[src/rtl/iob_counter_mod_pkg.sv]
// Shared constants for the modulo up/down counter: mode and direction encodings
// plus the internal arithmetic width helper.
package iob_counter_mod_pkg;

   localparam logic WRAP = 1'b0;
   localparam logic SAT  = 1'b1;

   localparam logic UP   = 1'b0;
   localparam logic DOWN = 1'b1;

   // One spare bit above DATA_W+STEP_W keeps cur+step and the wrap terms exact.
   function automatic int calc_int_w(input int data_w, input int step_w);
      return data_w + step_w + 1;
   endfunction

endpackage

[src/rtl/iob_counter_mod_next.sv]
// Combinational next-value calculator: produces the counted value and flags
// whether the requested step left the [MIN_VAL, MAX_VAL] range.
module iob_counter_mod_next
   import iob_counter_mod_pkg::*;
#(
   parameter int   DATA_W   = 8,
   parameter int   STEP_W   = 4,
   parameter int   MIN_VAL  = 0,
   parameter int   MAX_VAL  = 2**DATA_W - 1,
   parameter logic SAT_MODE = WRAP
) (
   input  logic [DATA_W-1:0] cur_i,
   input  logic              dir_i,
   input  logic [STEP_W-1:0] step_i,
   output logic [DATA_W-1:0] next_o,
   output logic              oor_o
);

   localparam int INT_W = calc_int_w(DATA_W, STEP_W);

   localparam logic [INT_W-1:0] MIN_W = INT_W'(MIN_VAL);
   localparam logic [INT_W-1:0] MAX_W = INT_W'(MAX_VAL);

   logic [INT_W-1:0] cur_w;
   logic [INT_W-1:0] step_w;
   logic [INT_W-1:0] sum_w;
   logic [INT_W-1:0] above_min_w;
   logic [INT_W-1:0] nxt_w;

   assign cur_w       = INT_W'(cur_i);
   assign step_w      = INT_W'(step_i);
   assign sum_w       = cur_w + step_w;
   assign above_min_w = cur_w - MIN_W;

   always_comb begin
      nxt_w = cur_w;
      oor_o = 1'b0;
      if (dir_i == UP) begin
         oor_o = (sum_w > MAX_W);
         if (!oor_o)
            nxt_w = sum_w;
         else if (SAT_MODE == SAT)
            nxt_w = MAX_W;
         else
            nxt_w = MIN_W + (sum_w - MAX_W - INT_W'(1));
      end else begin
         oor_o = (above_min_w < step_w);
         if (!oor_o)
            nxt_w = cur_w - step_w;
         else if (SAT_MODE == SAT)
            nxt_w = MIN_W;
         else
            nxt_w = MAX_W - (step_w - above_min_w - INT_W'(1));
      end
   end

   assign next_o = nxt_w[DATA_W-1:0];

endmodule

[src/rtl/iob_counter_mod.sv]
// Modulo up/down counter with step, parallel load, bounded range, wrap or
// saturate behaviour, terminal-count pulse and sticky overflow flag.
module iob_counter_mod
   import iob_counter_mod_pkg::*;
#(
   parameter int   DATA_W   = 8,
   parameter int   STEP_W   = 4,
   parameter int   RST_VAL  = 0,
   parameter int   MIN_VAL  = 0,
   parameter int   MAX_VAL  = 2**DATA_W - 1,
   parameter logic SAT_MODE = WRAP
) (
   input  logic              clk_i,
   input  logic              cke_i,
   input  logic              rst_i,
   input  logic              counter_rst_i,
   input  logic              counter_en_i,
   input  logic              dir_i,
   input  logic [STEP_W-1:0] step_i,
   input  logic              load_i,
   input  logic [DATA_W-1:0] load_val_i,
   input  logic              ovf_clr_i,
   output logic [DATA_W-1:0] data_o,
   output logic              tc_o,
   output logic              ovf_o
);

   localparam logic [DATA_W-1:0] RST_D = DATA_W'(RST_VAL);
   localparam logic [DATA_W-1:0] MIN_D = DATA_W'(MIN_VAL);
   localparam logic [DATA_W-1:0] MAX_D = DATA_W'(MAX_VAL);

   logic [DATA_W-1:0] data_q, data_d;
   logic              tc_q, tc_d;
   logic              ovf_q, ovf_d;
   logic [DATA_W-1:0] next_val;
   logic              next_oor;
   logic [DATA_W-1:0] load_clamped;

   iob_counter_mod_next #(
      .DATA_W   (DATA_W),
      .STEP_W   (STEP_W),
      .MIN_VAL  (MIN_VAL),
      .MAX_VAL  (MAX_VAL),
      .SAT_MODE (SAT_MODE)
   ) u_next (
      .cur_i  (data_q),
      .dir_i  (dir_i),
      .step_i (step_i),
      .next_o (next_val),
      .oor_o  (next_oor)
   );

   always_comb begin
      load_clamped = load_val_i;
      if (load_val_i < MIN_D)
         load_clamped = MIN_D;
      else if (load_val_i > MAX_D)
         load_clamped = MAX_D;
   end

   // Clear and set of ovf are ordered so that a same-cycle overflow wins.
   always_comb begin
      data_d = data_q;
      tc_d   = tc_q;
      ovf_d  = ovf_q;
      if (cke_i) begin
         tc_d  = 1'b0;
         ovf_d = ovf_q & ~ovf_clr_i;
         if (counter_rst_i) begin
            data_d = RST_D;
            ovf_d  = 1'b0;
         end else if (load_i) begin
            data_d = load_clamped;
         end else if (counter_en_i) begin
            data_d = next_val;
            tc_d   = next_oor;
            if (next_oor)
               ovf_d = 1'b1;
         end
      end
   end

   always_ff @(posedge clk_i) begin
      if (rst_i) begin
         data_q <= RST_D;
         tc_q   <= 1'b0;
         ovf_q  <= 1'b0;
      end else begin
         data_q <= data_d;
         tc_q   <= tc_d;
         ovf_q  <= ovf_d;
      end
   end

   assign data_o = data_q;
   assign tc_o   = tc_q;
   assign ovf_o  = ovf_q;

   step_in_range_a : assert property (@(posedge clk_i) disable iff (rst_i)
      (SAT_MODE == WRAP && cke_i && counter_en_i && !counter_rst_i && !load_i)
      |-> (int'(step_i) <= MAX_VAL - MIN_VAL + 1));

endmodule

[config.mk]
export PLATFORM = asap7
export DESIGN_NAME = iob_counter_mod
export DESIGN_NICKNAME = d
export VERILOG_FILES = /design/src/rtl/iob_counter_mod_pkg.sv /design/src/rtl/iob_counter_mod_next.sv /design/src/rtl/iob_counter_mod.sv
export SDC_FILE = /design/constraint.sdc
export NUM_CORES = 1
export LEC_CHECK = 0
export ABC_AREA = 1
export BUFFER_PORTS_ARGS = -buffer_cell BUFx2_ASAP7_75t_R
export CORE_UTILIZATION = 60
export CORNER = BC
export CTS_BUF_LIST = BUFx2_ASAP7_75t_R BUFx4_ASAP7_75t_R BUFx8_ASAP7_75t_R
export DETAILED_ROUTE_END_ITERATION = 10
export HOLD_SLACK_MARGIN = 12.0
export PLACE_DENSITY = 0.89
export SLEW_MARGIN = 10
export SYNTH_ARGS = -nofsm -noshare
export SYNTH_HDL_FRONTEND = slang
export SYNTH_SLANG_ARGS = --single-unit
export TNS_END_PERCENT = 30
[constraint.sdc]
# times in ps, capacitances in fF
create_clock -name clk_i -period 430 [get_ports clk_i]
set_input_delay 21.5 -clock clk_i [delete_from_list [all_inputs] [get_ports clk_i]]
set_output_delay 21.5 -clock clk_i [all_outputs]
set_load 10 [all_outputs]
-- Word level (Yosys, flattened, before mapping)
Index checks and enable logic that the tools add are counted.
- memory bits (read-only): 0
- memory bits (writable): 0
- memories: 0
- bits in latches: 0
- word-level logic and storage cells: 30
- register bits: 10
- div/mod/pow operators: 0
- muxes and demuxes: 14
- $mul: 0
- add/sub/neg operators: 7
- equal/unequal tests: 0
- shift-type cells: 0
- bitwise gates (word level): 2
- magnitude comparators: 2
- reduce and logical (&&, ||, !) cells: 2
- operator list (kind ; number):
    two-way mux 8 bit ; 6
    subtractor 8 x 1 -> 8 bit, second input constant ; 2
    adder 8 x 4 -> 9 bit ; 1
    > comparator 9 x 8 -> 1 bit, second input constant ; 1
    less-than comparator 8 x 4 -> 1 bit ; 1
    two-way mux 1 bit ; 8
    subtractor 4 x 8 -> 8 bit ; 1
    subtractor 8 x 4 -> 8 bit ; 1
    subtractor 8 bit, first input constant ; 1
    subtractor 8 bit, second input constant ; 1
    nonzero test 3 bit ; 1
    AND reduction 2 bit ; 1
    AND 1 bit ; 1
    NOT 1 bit ; 1

-- Depth between registers and ports, before layout
Gate-level depths: netlist of run 1.
- depth after elaboration: 8
- gate-level depth with buffers: 10
- depth with buffers taken out: 10

-- Cells and area by module
A second synthesis of run 1 with hierarchy kept.
- cells, all modules: 185
- area total of the unflattened synthesis: 20.776 um2
- by module, submodules not included (module ; area each (um2) ; seq. area each (um2) ; instances ; cells each):
    iob_counter_mod ; 10.439 ; 2.916 ; 1 ; 85
    iob_counter_mod_next ; 10.337 ; 0.000 ; 1 ; 100

-- Worst setup path after synthesis of run 1
Ideal clock, no wire load.
- path kind: flip-flop to flip-flop
- start: register data_q[1], in the netlist data_o[1]
- end: register data_q[6], in the netlist data_o[6]
- setup time: 14.4 ps
- arrival: 201.3 ps
- path slack: 214.3 ps
- cell stages (with the launch flop): 10
- path buffers: 0
- data required time: 415.6 ps
- cell sequence: DFFHQNx1 > INVx2 > FAx1 > OR2x2 > AOI21x1 > AOI21x1 > OAI21x1 > NAND2x1 > OAI21x1 > AOI21x1
- cells in the longest elaborated chain, start to end: 8
- elaborated cells between the ends (all ways): 15
- ends and longest elaborated chain (what ; line ; RTL):
    start: declaration ; iob_counter_mod.sv:32 ; logic [DATA_W-1:0] data_q, data_d;
    start signal: assignment ; iob_counter_mod.sv:89 ; data_q <= data_d;
    adder 8 x 4 -> 9 bit or subtractor 4 x 8 -> 8 bit (tied branches) ; iob_counter_mod_next.sv:32, iob_counter_mod_next.sv:53 ;
    subtractor 8 bit or subtractor 8 x 1 -> 8 bit (tied branches) ; iob_counter_mod_next.sv:45, iob_counter_mod_next.sv:53 ;
    subtractor 8 x 1 -> 8 bit or subtractor 8 bit (tied branches) ; iob_counter_mod_next.sv:45, iob_counter_mod_next.sv:53 ;
    two-way mux 8 bit (on tied branches) ; iob_counter_mod_next.sv:40, iob_counter_mod_next.sv:48 ;
    two-way mux 8 bit * ; iob_counter_mod_next.sv:38 ; if (dir_i == UP) begin
    two-way mux 8 bit * ; iob_counter_mod.sv:74 ; end else if (counter_en_i) begin
    two-way mux 8 bit * ; iob_counter_mod.sv:72 ; end else if (load_i) begin
    two-way mux 8 bit * ; iob_counter_mod.sv:69 ; if (counter_rst_i) begin
Every way passes the cells marked *; elsewhere a longest branch is shown, timed or not. The select of a mux whose other input is x is not followed.
A chain may end at the register's enable or synchronous reset.

-- Final worst setup path of run 1
Ends and elaborated chain as after synthesis.

==> flow_metrics.tcl, run 1 <==
set metrics [dict create \
    final_util_pct 77.0 \
    grt_first_pass_wirelength_um 522 \
    postCtsSetupRepairBufs 0 \
    synthFlopType "DFFHQNx1" \
    synth_seq_area_share_pct 18.9 \
    cts_tree "built" \
    ctsHoldBuffers 3 \
    die_area_um2 50.0 \
    relSlewSlack_pct 74.4 \
    n_antenna_cell 0 \
    drv_cap 0 \
    dieHeight_um 7.07 \
    slowest_delay_ps 56 \
    hold_path.class "in2reg" \
    first_iter_violations 16 \
    ff2ff_setup_slack_ps 224 \
    max_freq_mhz 4850 \
    hpwl_um 249 \
    path_cells "INVx2, FAx1, OR2x2, AOI21x1, AOI21x1, OAI21x1, NAND2x1, OAI21x1, AOI21x1" \
    synth_top_area_share_pct 18.9 \
    start_kind "flip-flop" \
    htreeDepth 1 \
    power_density_nw_per_um2 6560 \
    port_buffers 29 \
    fp.dieW_um 7.07 \
    synthCells 139 \
    design_area_um2 18.8 \
    ios 30 \
    cts_sinks 10 \
    synthArstFlopShare_pct 0 \
    viasPerCell 6.11 \
    grt_max_degree 13 \
    cts-root-buf "BUFx2" \
    drive_gt1_share_pct 36.3 \
    synth.avg_cell_area_um2 0.111 \
    path_clk_slew_ps 17 \
    hp-start "load_i" \
    crit_path_frequent_cell "AOI21x1" \
    yosys.area.top_type "DFFHQNx1" \
    place_area_um2 18.2 \
    synth_nets 161 \
    rsz0062_at_grt "no" \
    cp_num_buf_inv 1 \
    vdd_ir_drop_max_mv 3.47 \
    ys.warnings.count 1 \
    wl_m4_um 27 \
    core_area_um2 24.4 \
    cp-end-kind "flip-flop" \
    cts_made_buffers 3 \
    synthTopCellsByCount "24 x NAND2x1, 20 x AOI21x1, 15 x INVx1" \
    cp_top_family "compound AO/OA/AOI/OAI gates" \
    initial_core_util_pct 63.1 \
    r2r-start "data_o[1]" \
    layout.nets 194 \
    cts.path.max_buffers 2 \
    wirelength_um 308 \
    post-synth-top-count-cell "NAND2x1" \
    num_rows 18 \
    grt-ovfl-total 0 \
    cp.required_ps 450 \
    fin_crit_sh_pct 47.9 \
    status "completed" \
    fin_tns_setup_ps 0 \
    setup_violations 0 \
    p_leak_nw 11.2 \
    arrival_ps 226 \
    track_usage_pct 8.08 \
    worst_slew_pin_slew_ps 81.8 \
    first_pass_iters 2 \
    syn-cell-area_um2 15.4 \
    synth.distinct_cells 23 \
    wl_per_cell_um 1.49 \
    antenna_left 0 \
    routedLengthm2_um 102 \
    crit_type "reg2reg" \
    vias 1264 \
    power_uw 123 \
    place_congestion 0.526 \
    ys_ff_latch 10 \
    fin_skew_ps 1.89 \
    post-route-drc-count 0 \
    drv_slew 0 \
    cp-startpoint "data_o[1]" \
    cts-resized-gates 0 \
    synth.area.top_cells "DFFHQNx1 19%, AOI21x1 15%, NAND2x1 14%" \
    fin_crit_ps 206 \
    clk_latency_ps 30 \
    syn_to_final_growth_pct 21.9 \
    dr_wl_m3_um 161 \
    grt_pass1_vias 1287 \
    hold_violations 0 \
    critPathMaxFanout 5 \
    slowest_stage "DFFHQNx1" \
]
per-stage QoR:
| stage | instances | hold slack (ps) | setup slack [ps] |
|---|---|---|---|
| after floorplan | 139 | 25.5 | 214 |
| after global placement | 200 | 43.9 | 230 |
| after detailed placement | 200 | 44.5 | 227 |
| after CTS | 207 | 14.4 | 226 |
| after global routing | 207 | 14.1 | 217 |
| final | 207 | 14.7 | 224 |
cell usage in the layout (no fill, tap or decap), drive strengths merged:
| cell | Yosys | layout |
|---|---|---|
| AOI211 | 1 | 1 |
| AND2 | 5 | 5 |
| OA211 | 1 | 1 |
| AOI21 | 20 | 20 |
| INV | 20 | 20 |
| NAND2 | 24 | 24 |
| AND4 | 1 | 1 |
| OAI21 | 12 | 12 |
| NOR3 | 1 | 1 |
| XNOR2 | 1 | 1 |
| OA21 | 7 | 7 |
| DFFHQN | 10 | 10 |
| BUF | 4 | 36 |
| OR2 | 1 | 1 |
| AO21 | 11 | 11 |
| AND3 | 3 | 3 |
| NOR2 | 10 | 10 |
| XOR2 | 5 | 5 |
| FA | 2 | 2 |
worst reg2reg max path: stages (launching register included):
cell and delay, ps:
DFFHQNx1 56, INVx2 21, FAx1 27, OR2x2 22
AOI21x1 11, AOI21x1 18, OAI21x1 11, NAND2x1 10
OAI21x1 10, AOI21x1 9
layer usage:
| metal | GRT usage (%) | vias to the layer above | part of all wire (%) |
|---|---|---|---|
| M1 | - | 512 | - |
| M2 | 15.1 | 663 | 33 |
| M3 | 18.0 | 71 | 52 |
| M4 | 2.92 | 18 | 8.8 |
| M5 | 3.07 | 0 | 5.5 |
| M6 | 0 | 0 | 0 |
| M7 | 0 | - | 0 |
logic make-up after synthesis:
family,count (synthesis),synth area share [%]
AO/OA/AOI/OAI,52,37.0
buffers and inverters,24,8.70
AND/OR/NAND/NOR,45,26.5
XOR/XNOR,6,6.24
adder cells (fa/ha/maj),2,2.65
flip-flops,10,18.9
registers in the layout, summed over array words and instances, names as in the netlist:
name,count
data_o,8
ovf_o,1
tc_o,1
final timing paths:
kind | depth (start not counted) | end
min | 3 | data_o[3]
max reg2reg | 9 | data_o[6]
max | 9 | data_o[6]
min reg2reg | 3 | tc_o
layout make-up:
| cell class | count | area, um2 |
|---|---|---|
| Sequential cell | 10 | 2.92 |
| Timing Repair Buffer | 32 | 2.33 |
| Tap cell | 36 | 1.05 |
| Clock buffer | 4 | 0.394 |
| Inverter | 20 | 0.948 |
| Fill cell | 125 | 5.61 |
| Multi-Input combinational cell | 105 | 11.2 |
where the power goes:
part / total (mW) / internal, mW / switching [mW]
sequential: 0.0390 / 0.0370 / 0.00202
clock: 0.0337 / 0.0198 / 0.0139
combinational: 0.0506 / 0.0210 / 0.0297
Power figures use the tool's default switching activity.
==> inputs of run 2 (changes only) <==
--- a/config.mk
+++ b/config.mk
@@ -7,12 +7,12 @@
 export LEC_CHECK = 0
 export ABC_AREA = 1
 export BUFFER_PORTS_ARGS = -buffer_cell BUFx2_ASAP7_75t_R
-export CORE_UTILIZATION = 60
+export CORE_UTILIZATION = 55
 export CORNER = BC
 export CTS_BUF_LIST = BUFx2_ASAP7_75t_R BUFx4_ASAP7_75t_R BUFx8_ASAP7_75t_R
 export DETAILED_ROUTE_END_ITERATION = 10
 export HOLD_SLACK_MARGIN = 12.0
-export PLACE_DENSITY = 0.89
+export PLACE_DENSITY = 0.83
 export SLEW_MARGIN = 10
 export SYNTH_ARGS = -nofsm -noshare
 export SYNTH_HDL_FRONTEND = slang
==> constraint.sdc (replaced) <==
# times in ps, capacitances in fF
create_clock -name clk_i -period 190 [get_ports clk_i]
set_input_delay 9.5 -clock clk_i [delete_from_list [all_inputs] [get_ports clk_i]]
set_output_delay 9.5 -clock clk_i [all_outputs]
set_load 10 [all_outputs]
==> run 2 against run 1 <==
  * First-iteration DRC count shrank 88%
  * Die area up 6.5%
  * Critical path depth up 1
  * The run now ends with setup timing unresolved
  * Maximum frequency grew 7.2%
  * Combinational power rose to 2.5 times the previous value
  * Non-clock buffer count rose by 24
  * Highest routed layer unchanged
==> flow_metrics.tcl, run 2 (synthesis results as in run 1) <==
set metrics [dict create \
    place_congestion 0.458 \
    cp-startpoint "data_o[0]" \
    port_buffers 29 \
    setup.worst_path.end "data_o[5]" \
    grt_first_pass_wirelength_um 559 \
    cts_sinks 10 \
    core_area_um2 26.9 \
    wl_m4_um 29 \
    viasPerCell 5.81 \
    antenna_left 0 \
    violations "setup timing" \
    path_clk_slew_ps 16 \
    start_kind "flip-flop" \
    fin_skew_ps 1.29 \
    die_area_um2 53.2 \
    dr_wl_m3_um 170 \
    clk_latency_ps 30 \
    layout_commonest_cell "BUFx2" \
    vdd_ir_drop_max_mv 7.25 \
    p_leak_nw 12.9 \
    syn_to_final_growth_pct 35.3 \
    relSlewSlack_pct 84.3 \
    fillers 139 \
    cts_made_buffers 3 \
    layout_common_cells "51 x BUFx2, 23 x NAND2x1, 20 x AOI21x1, 14 x INVx1, 12 x OAI21x1" \
    cp_top_family "simple AND/OR/NAND/NOR gates" \
    first_iter_violations 2 \
    cp_num_buf_inv 2 \
    power_density_nw_per_um2 14000 \
    setup_slack_ps -2.13 \
    drv_cap 0 \
    cts_tree "built" \
    hold_path.class "in2reg" \
    cp.required_ps 209 \
    fin_cells 233 \
    hpwl_um 250 \
    grt_pass1_vias 1377 \
    critPathMaxFanout 4 \
    r2r-start "data_o[0]" \
    ios 30 \
    path_cells "AND2x2, FAx1, INVx1, NAND2x1, AOI21x1, AND2x2, INVx2, AO21x1, OAI21x1, AOI21x1" \
    setup_violations 3 \
    fin_crit_sh_pct 101 \
    status "finished, violations left" \
    num_rows 19 \
    reg2reg_depth 10 \
    drv_slew 0 \
    fin_crit_ps 192 \
    fp.dieW_um 7.29 \
    top_layer "M5" \
    grt_max_degree 11 \
    cp-end-kind "flip-flop" \
    rsz0062_at_grt "yes" \
    worst-path-stages 10 \
    cts-root-buf "BUFx2" \
    drive_gt1_share_pct 45.6 \
    r2r-end "data_o[5]" \
    largest_reg_flops 8 \
    worst_slew_pin_slew_ps 50.1 \
    slowest_stage "DFFHQNx1" \
    arrival_ps 211 \
    wl_per_cell_um 1.41 \
    grt-ovfl-total 0 \
    initial_core_util_pct 57.4 \
    crit_type "reg2reg" \
    ff2ff_setup_slack_ps -2 \
    routedLengthm2_um 112 \
    place_inst 208 \
    wirelength_um 328 \
    fin_tns_setup_ps -2.55 \
    n_antenna_cell 0 \
    hold_violations 0 \
    max_freq_mhz 5200 \
    vias 1354 \
    post-route-drc-count 0 \
    layout.nets 218 \
    slowest_delay_ps 44 \
    first_pass_iters 2 \
    track_usage_pct 8.20 \
    dieHeight_um 7.29 \
    cts.path.max_buffers 2 \
    htreeDepth 1 \
]
run 2: per-stage QoR:
stage / area (um2) / power [mW] / hold slack [ps] / util (%) / setup WS (ps)
floorplan: 15.5 / 0.184 / 13.5 / - / -4.49
global placement: 18.8 / 0.206 / 32.0 / 70.0 / 1.94
detailed placement: 18.8 / 0.208 / 32.8 / 70.0 / -2.13
CTS: 20.8 / 0.292 / 14.7 / 77.3 / -1.20
global route: 20.8 / 0.300 / 16.2 / 77.6 / -7.70
finish: 20.8 / 0.293 / 15.6 / 77.6 / -2.13
run 2: what timing repair did:
action | 4_1_cts | 5_1_grt
setup buffers | 2 | 0
gates resized for setup | 0 | 2
hold endpoints to repair | 10 | 0
setup endpoints to repair | 2 | 6
pin swaps | 3 | 1
hold buffers | 19 | 0
run 2: worst min path at each step:
stage	from	to	slack [ps]	cells after the start
CTS	load_i	data_o[3]	15	4
finish	load_i	data_o[3]	16	4
floorplan	load_i	data_o[3]	13	2
global placement	rst_i	data_o[5]	32	2
detailed placement	ovf_clr_i	ovf_o	33	4
global route	cke_i	tc_o	16	5
run 2: where the power goes:
part / internal, mW / switching (mW)
sequential: 0.0838 / 0.00470
combinational: 0.0569 / 0.0701
clock: 0.0447 / 0.0322
total: 0.186 / 0.107
run 2: area by class of cell:
cell class | instances | area [um2] | share of cell area [%]
Clock buffer | 4 | 0.394 | 1.89
Inverter | 20 | 1.01 | 4.83
Multi-Input combinational cell | 105 | 11.2 | 53.8
Sequential cell | 10 | 2.93 | 14.1
Tap cell | 38 | 1.11 | 5.31
Timing Repair Buffer | 56 | 4.20 | 20.1
run 2: per-layer routing:
| layer | vias to the layer above | GRT usage [%] |
|---|---|---|
| M2 | 701 | 16.9 |
| M7 | - | 0 |
| M1 | 560 | - |
| M4 | 19 | 2.03 |
| M6 | 0 | 0 |
| M3 | 74 | 18.1 |
| M5 | 0 | 2.66 |
run 2: worst min-delay path, delay by kind of cell:
family | cells | cell delay (ps)
compound gates | 2 | 18
buf+inv | 2 | 30
==> inputs of run 3 (changes only) <==
--- a/config.mk
+++ b/config.mk
@@ -7,6 +7,7 @@
 export LEC_CHECK = 0
 export ABC_AREA = 1
 export BUFFER_PORTS_ARGS = -buffer_cell BUFx2_ASAP7_75t_R
+export CORE_ASPECT_RATIO = 1.2
 export CORE_UTILIZATION = 55
 export CORNER = BC
 export CTS_BUF_LIST = BUFx2_ASAP7_75t_R BUFx4_ASAP7_75t_R BUFx8_ASAP7_75t_R
==> run 3 against run 2 <==
  * The flow still finishes with violations (setup timing)
  * Combinational power is essentially flat
  * Flip-flop and latch count is the same
  * Hold slack lost 0.24 ps
  * First-iteration DRC count grew to 7.5 times the previous value
  * Core utilization shrank 0.28 points
  * Clock skew grew 1.3 ps
  * Worst setup slack gained 1.0 ps
  * Maximum frequency grew 0.53%
  * Clock power grew 0.7%
  * Sequential share of layout area shrank 0.15 points
  * Die area grew 0.17%
  * Critical path type unchanged
==> flow_metrics.tcl, run 3 (synthesis results as in run 1) <==
set metrics [dict create \
    ios 30 \
    post-route-drc-count 0 \
    reg2reg_depth 8 \
    critPathMaxFanout 4 \
    vdd_ir_drop_max_mv 5.93 \
    grt_pass1_vias 1405 \
    path_clk_slew_ps 18 \
    hold_path.class "in2reg" \
    fin_skew_ps 2.56 \
    setup_slack_ps -1.13 \
    drv_cap 0 \
    first_iter_violations 15 \
    grt_max_degree 11 \
    r2r-end "data_o[4]" \
    antenna_left 0 \
    first_pass_iters 4 \
    p_leak_nw 13.2 \
    dp_slack_ps -2.21 \
    regArea_um2 2.93 \
    start_kind "flip-flop" \
    power_density_nw_per_um2 13900 \
    fin_crit_ps 191 \
    hold_violations 0 \
    cp-end-kind "flip-flop" \
    fp.dieW_um 6.83 \
    worst_slew_pin_slew_ps 49.6 \
    cts_tree "built" \
    hold_end "data_o[3]" \
    cts_sinks 10 \
    die_area_um2 53.3 \
    status "finished, violations left" \
    hp-start "load_i" \
    clk_latency_ps 31 \
    fin_crit_sh_pct 101 \
    grt_first_pass_wirelength_um 567 \
    layout.nets 219 \
    setup_violations 1 \
    arrival_ps 210 \
    design_area_um2 21.1 \
    cts_made_buffers 3 \
    cts.path.max_buffers 2 \
    track_usage_pct 8.48 \
    whs_path_depth 4 \
    layout_common_cells "50 x BUFx2, 24 x NAND2x1, 20 x AOI21x1, 14 x INVx1, 12 x OAI21x1" \
    place_area_um2 19.0 \
    syn_to_final_growth_pct 36.7 \
    cp.required_ps 209 \
    power_uw 294 \
    largest_reg_flops 8 \
    core_area_um2 27.3 \
    num_rows 21 \
    drive_gt1_share_pct 45.4 \
    rsz0062_at_grt "yes" \
    drv_slew 0 \
    cts-root-buf "BUFx2" \
    violations "setup timing" \
    hpwl_um 269 \
    wl_per_cell_um 1.43 \
    max_freq_mhz 5230 \
    crit_type "reg2reg" \
    viasPerCell 5.74 \
    r2r-start "data_o[1]" \
    port_buffers 29 \
    wirelength_um 340 \
    grt-ovfl-total 0 \
    relSlewSlack_pct 84.5 \
    multi_input_area_um2 11.2 \
    place_congestion 0.492 \
    ff2ff_setup_slack_ps -1 \
    htreeDepth 1 \
    n_antenna_cell 0 \
    vias 1365 \
    fillers 145 \
    layout_commonest_cell "BUFx2" \
    initial_core_util_pct 56.6 \
    hold_ws_ps 15.4 \
    cp-startpoint "data_o[1]" \
    dieHeight_um 7.80 \
]
[run 3: cell types whose count changed in the layout (fill, tap and decap cells not counted), sizes merged]
cell	change
BUF	+1
[run 3: area by class of cell]
| class | instances | area share (%) |
|---|---|---|
| multi-input combinational | 105 | 53.2 |
| timing repair buffer | 57 | 20.4 |
| sequential | 10 | 13.9 |
| tap | 42 | 5.81 |
| inverter | 20 | 4.78 |
| clock buffer | 4 | 1.87 |
[run 3: where the power goes]
group	switching [mW]	internal (mW)	leakage [nW]
logic	0.0706	0.0573	11.2
clock network	0.0326	0.0447	0.283
registers	0.00469	0.0838	1.68
[run 3: layer usage]
layer	up-vias	global-route usage, %	wire length [um]
M1	562	-	-
M2	712	16.1	108
M3	67	19.0	183
M4	24	2.76	30
M5	0	2.93	17
M6	0	0	0
M7	-	0	0
[run 3: critical path, cell delays in order, from the launching register on]
cell and delay (ps):
DFFHQNx2 56, INVx5 12, FAx1 17, OR2x2 21
AOI21x1 14, NOR2x1 13, XOR2x2 20, AO21x1 16
AOI21x1 9
[run 3: worst max-delay path by stage]
stage	slack, ps	cells after the start	endpoint
after detailed placement	-2	10	data_o[5]
after CTS	-1	10	data_o[5]
after floorplan	-4	9	data_o[6]
final	-1	8	data_o[4]
after global routing	-6	9	data_o[6]
after global placement	3	10	data_o[5]
[run 3: what timing repair did]
action                     in CTS  in global routing
setup buffers                   1                  2
gates resized for setup         0                  2
hold buffers                   18                  0
setup endpoints to repair       2                  5
pin swaps                       6                  2
hold endpoints to repair       10                  0
gates cloned                    0                  0
[run 3: through the flow]
stage               TNS [ps]  util, %  std cells
floorplan              -10.3        -        139
CTS                    -1.97     76.4        236
global placement           0     69.8        213
global route           -19.3     77.3        238
detailed placement     -2.21     69.8        213
finish                 -1.13     77.3        238
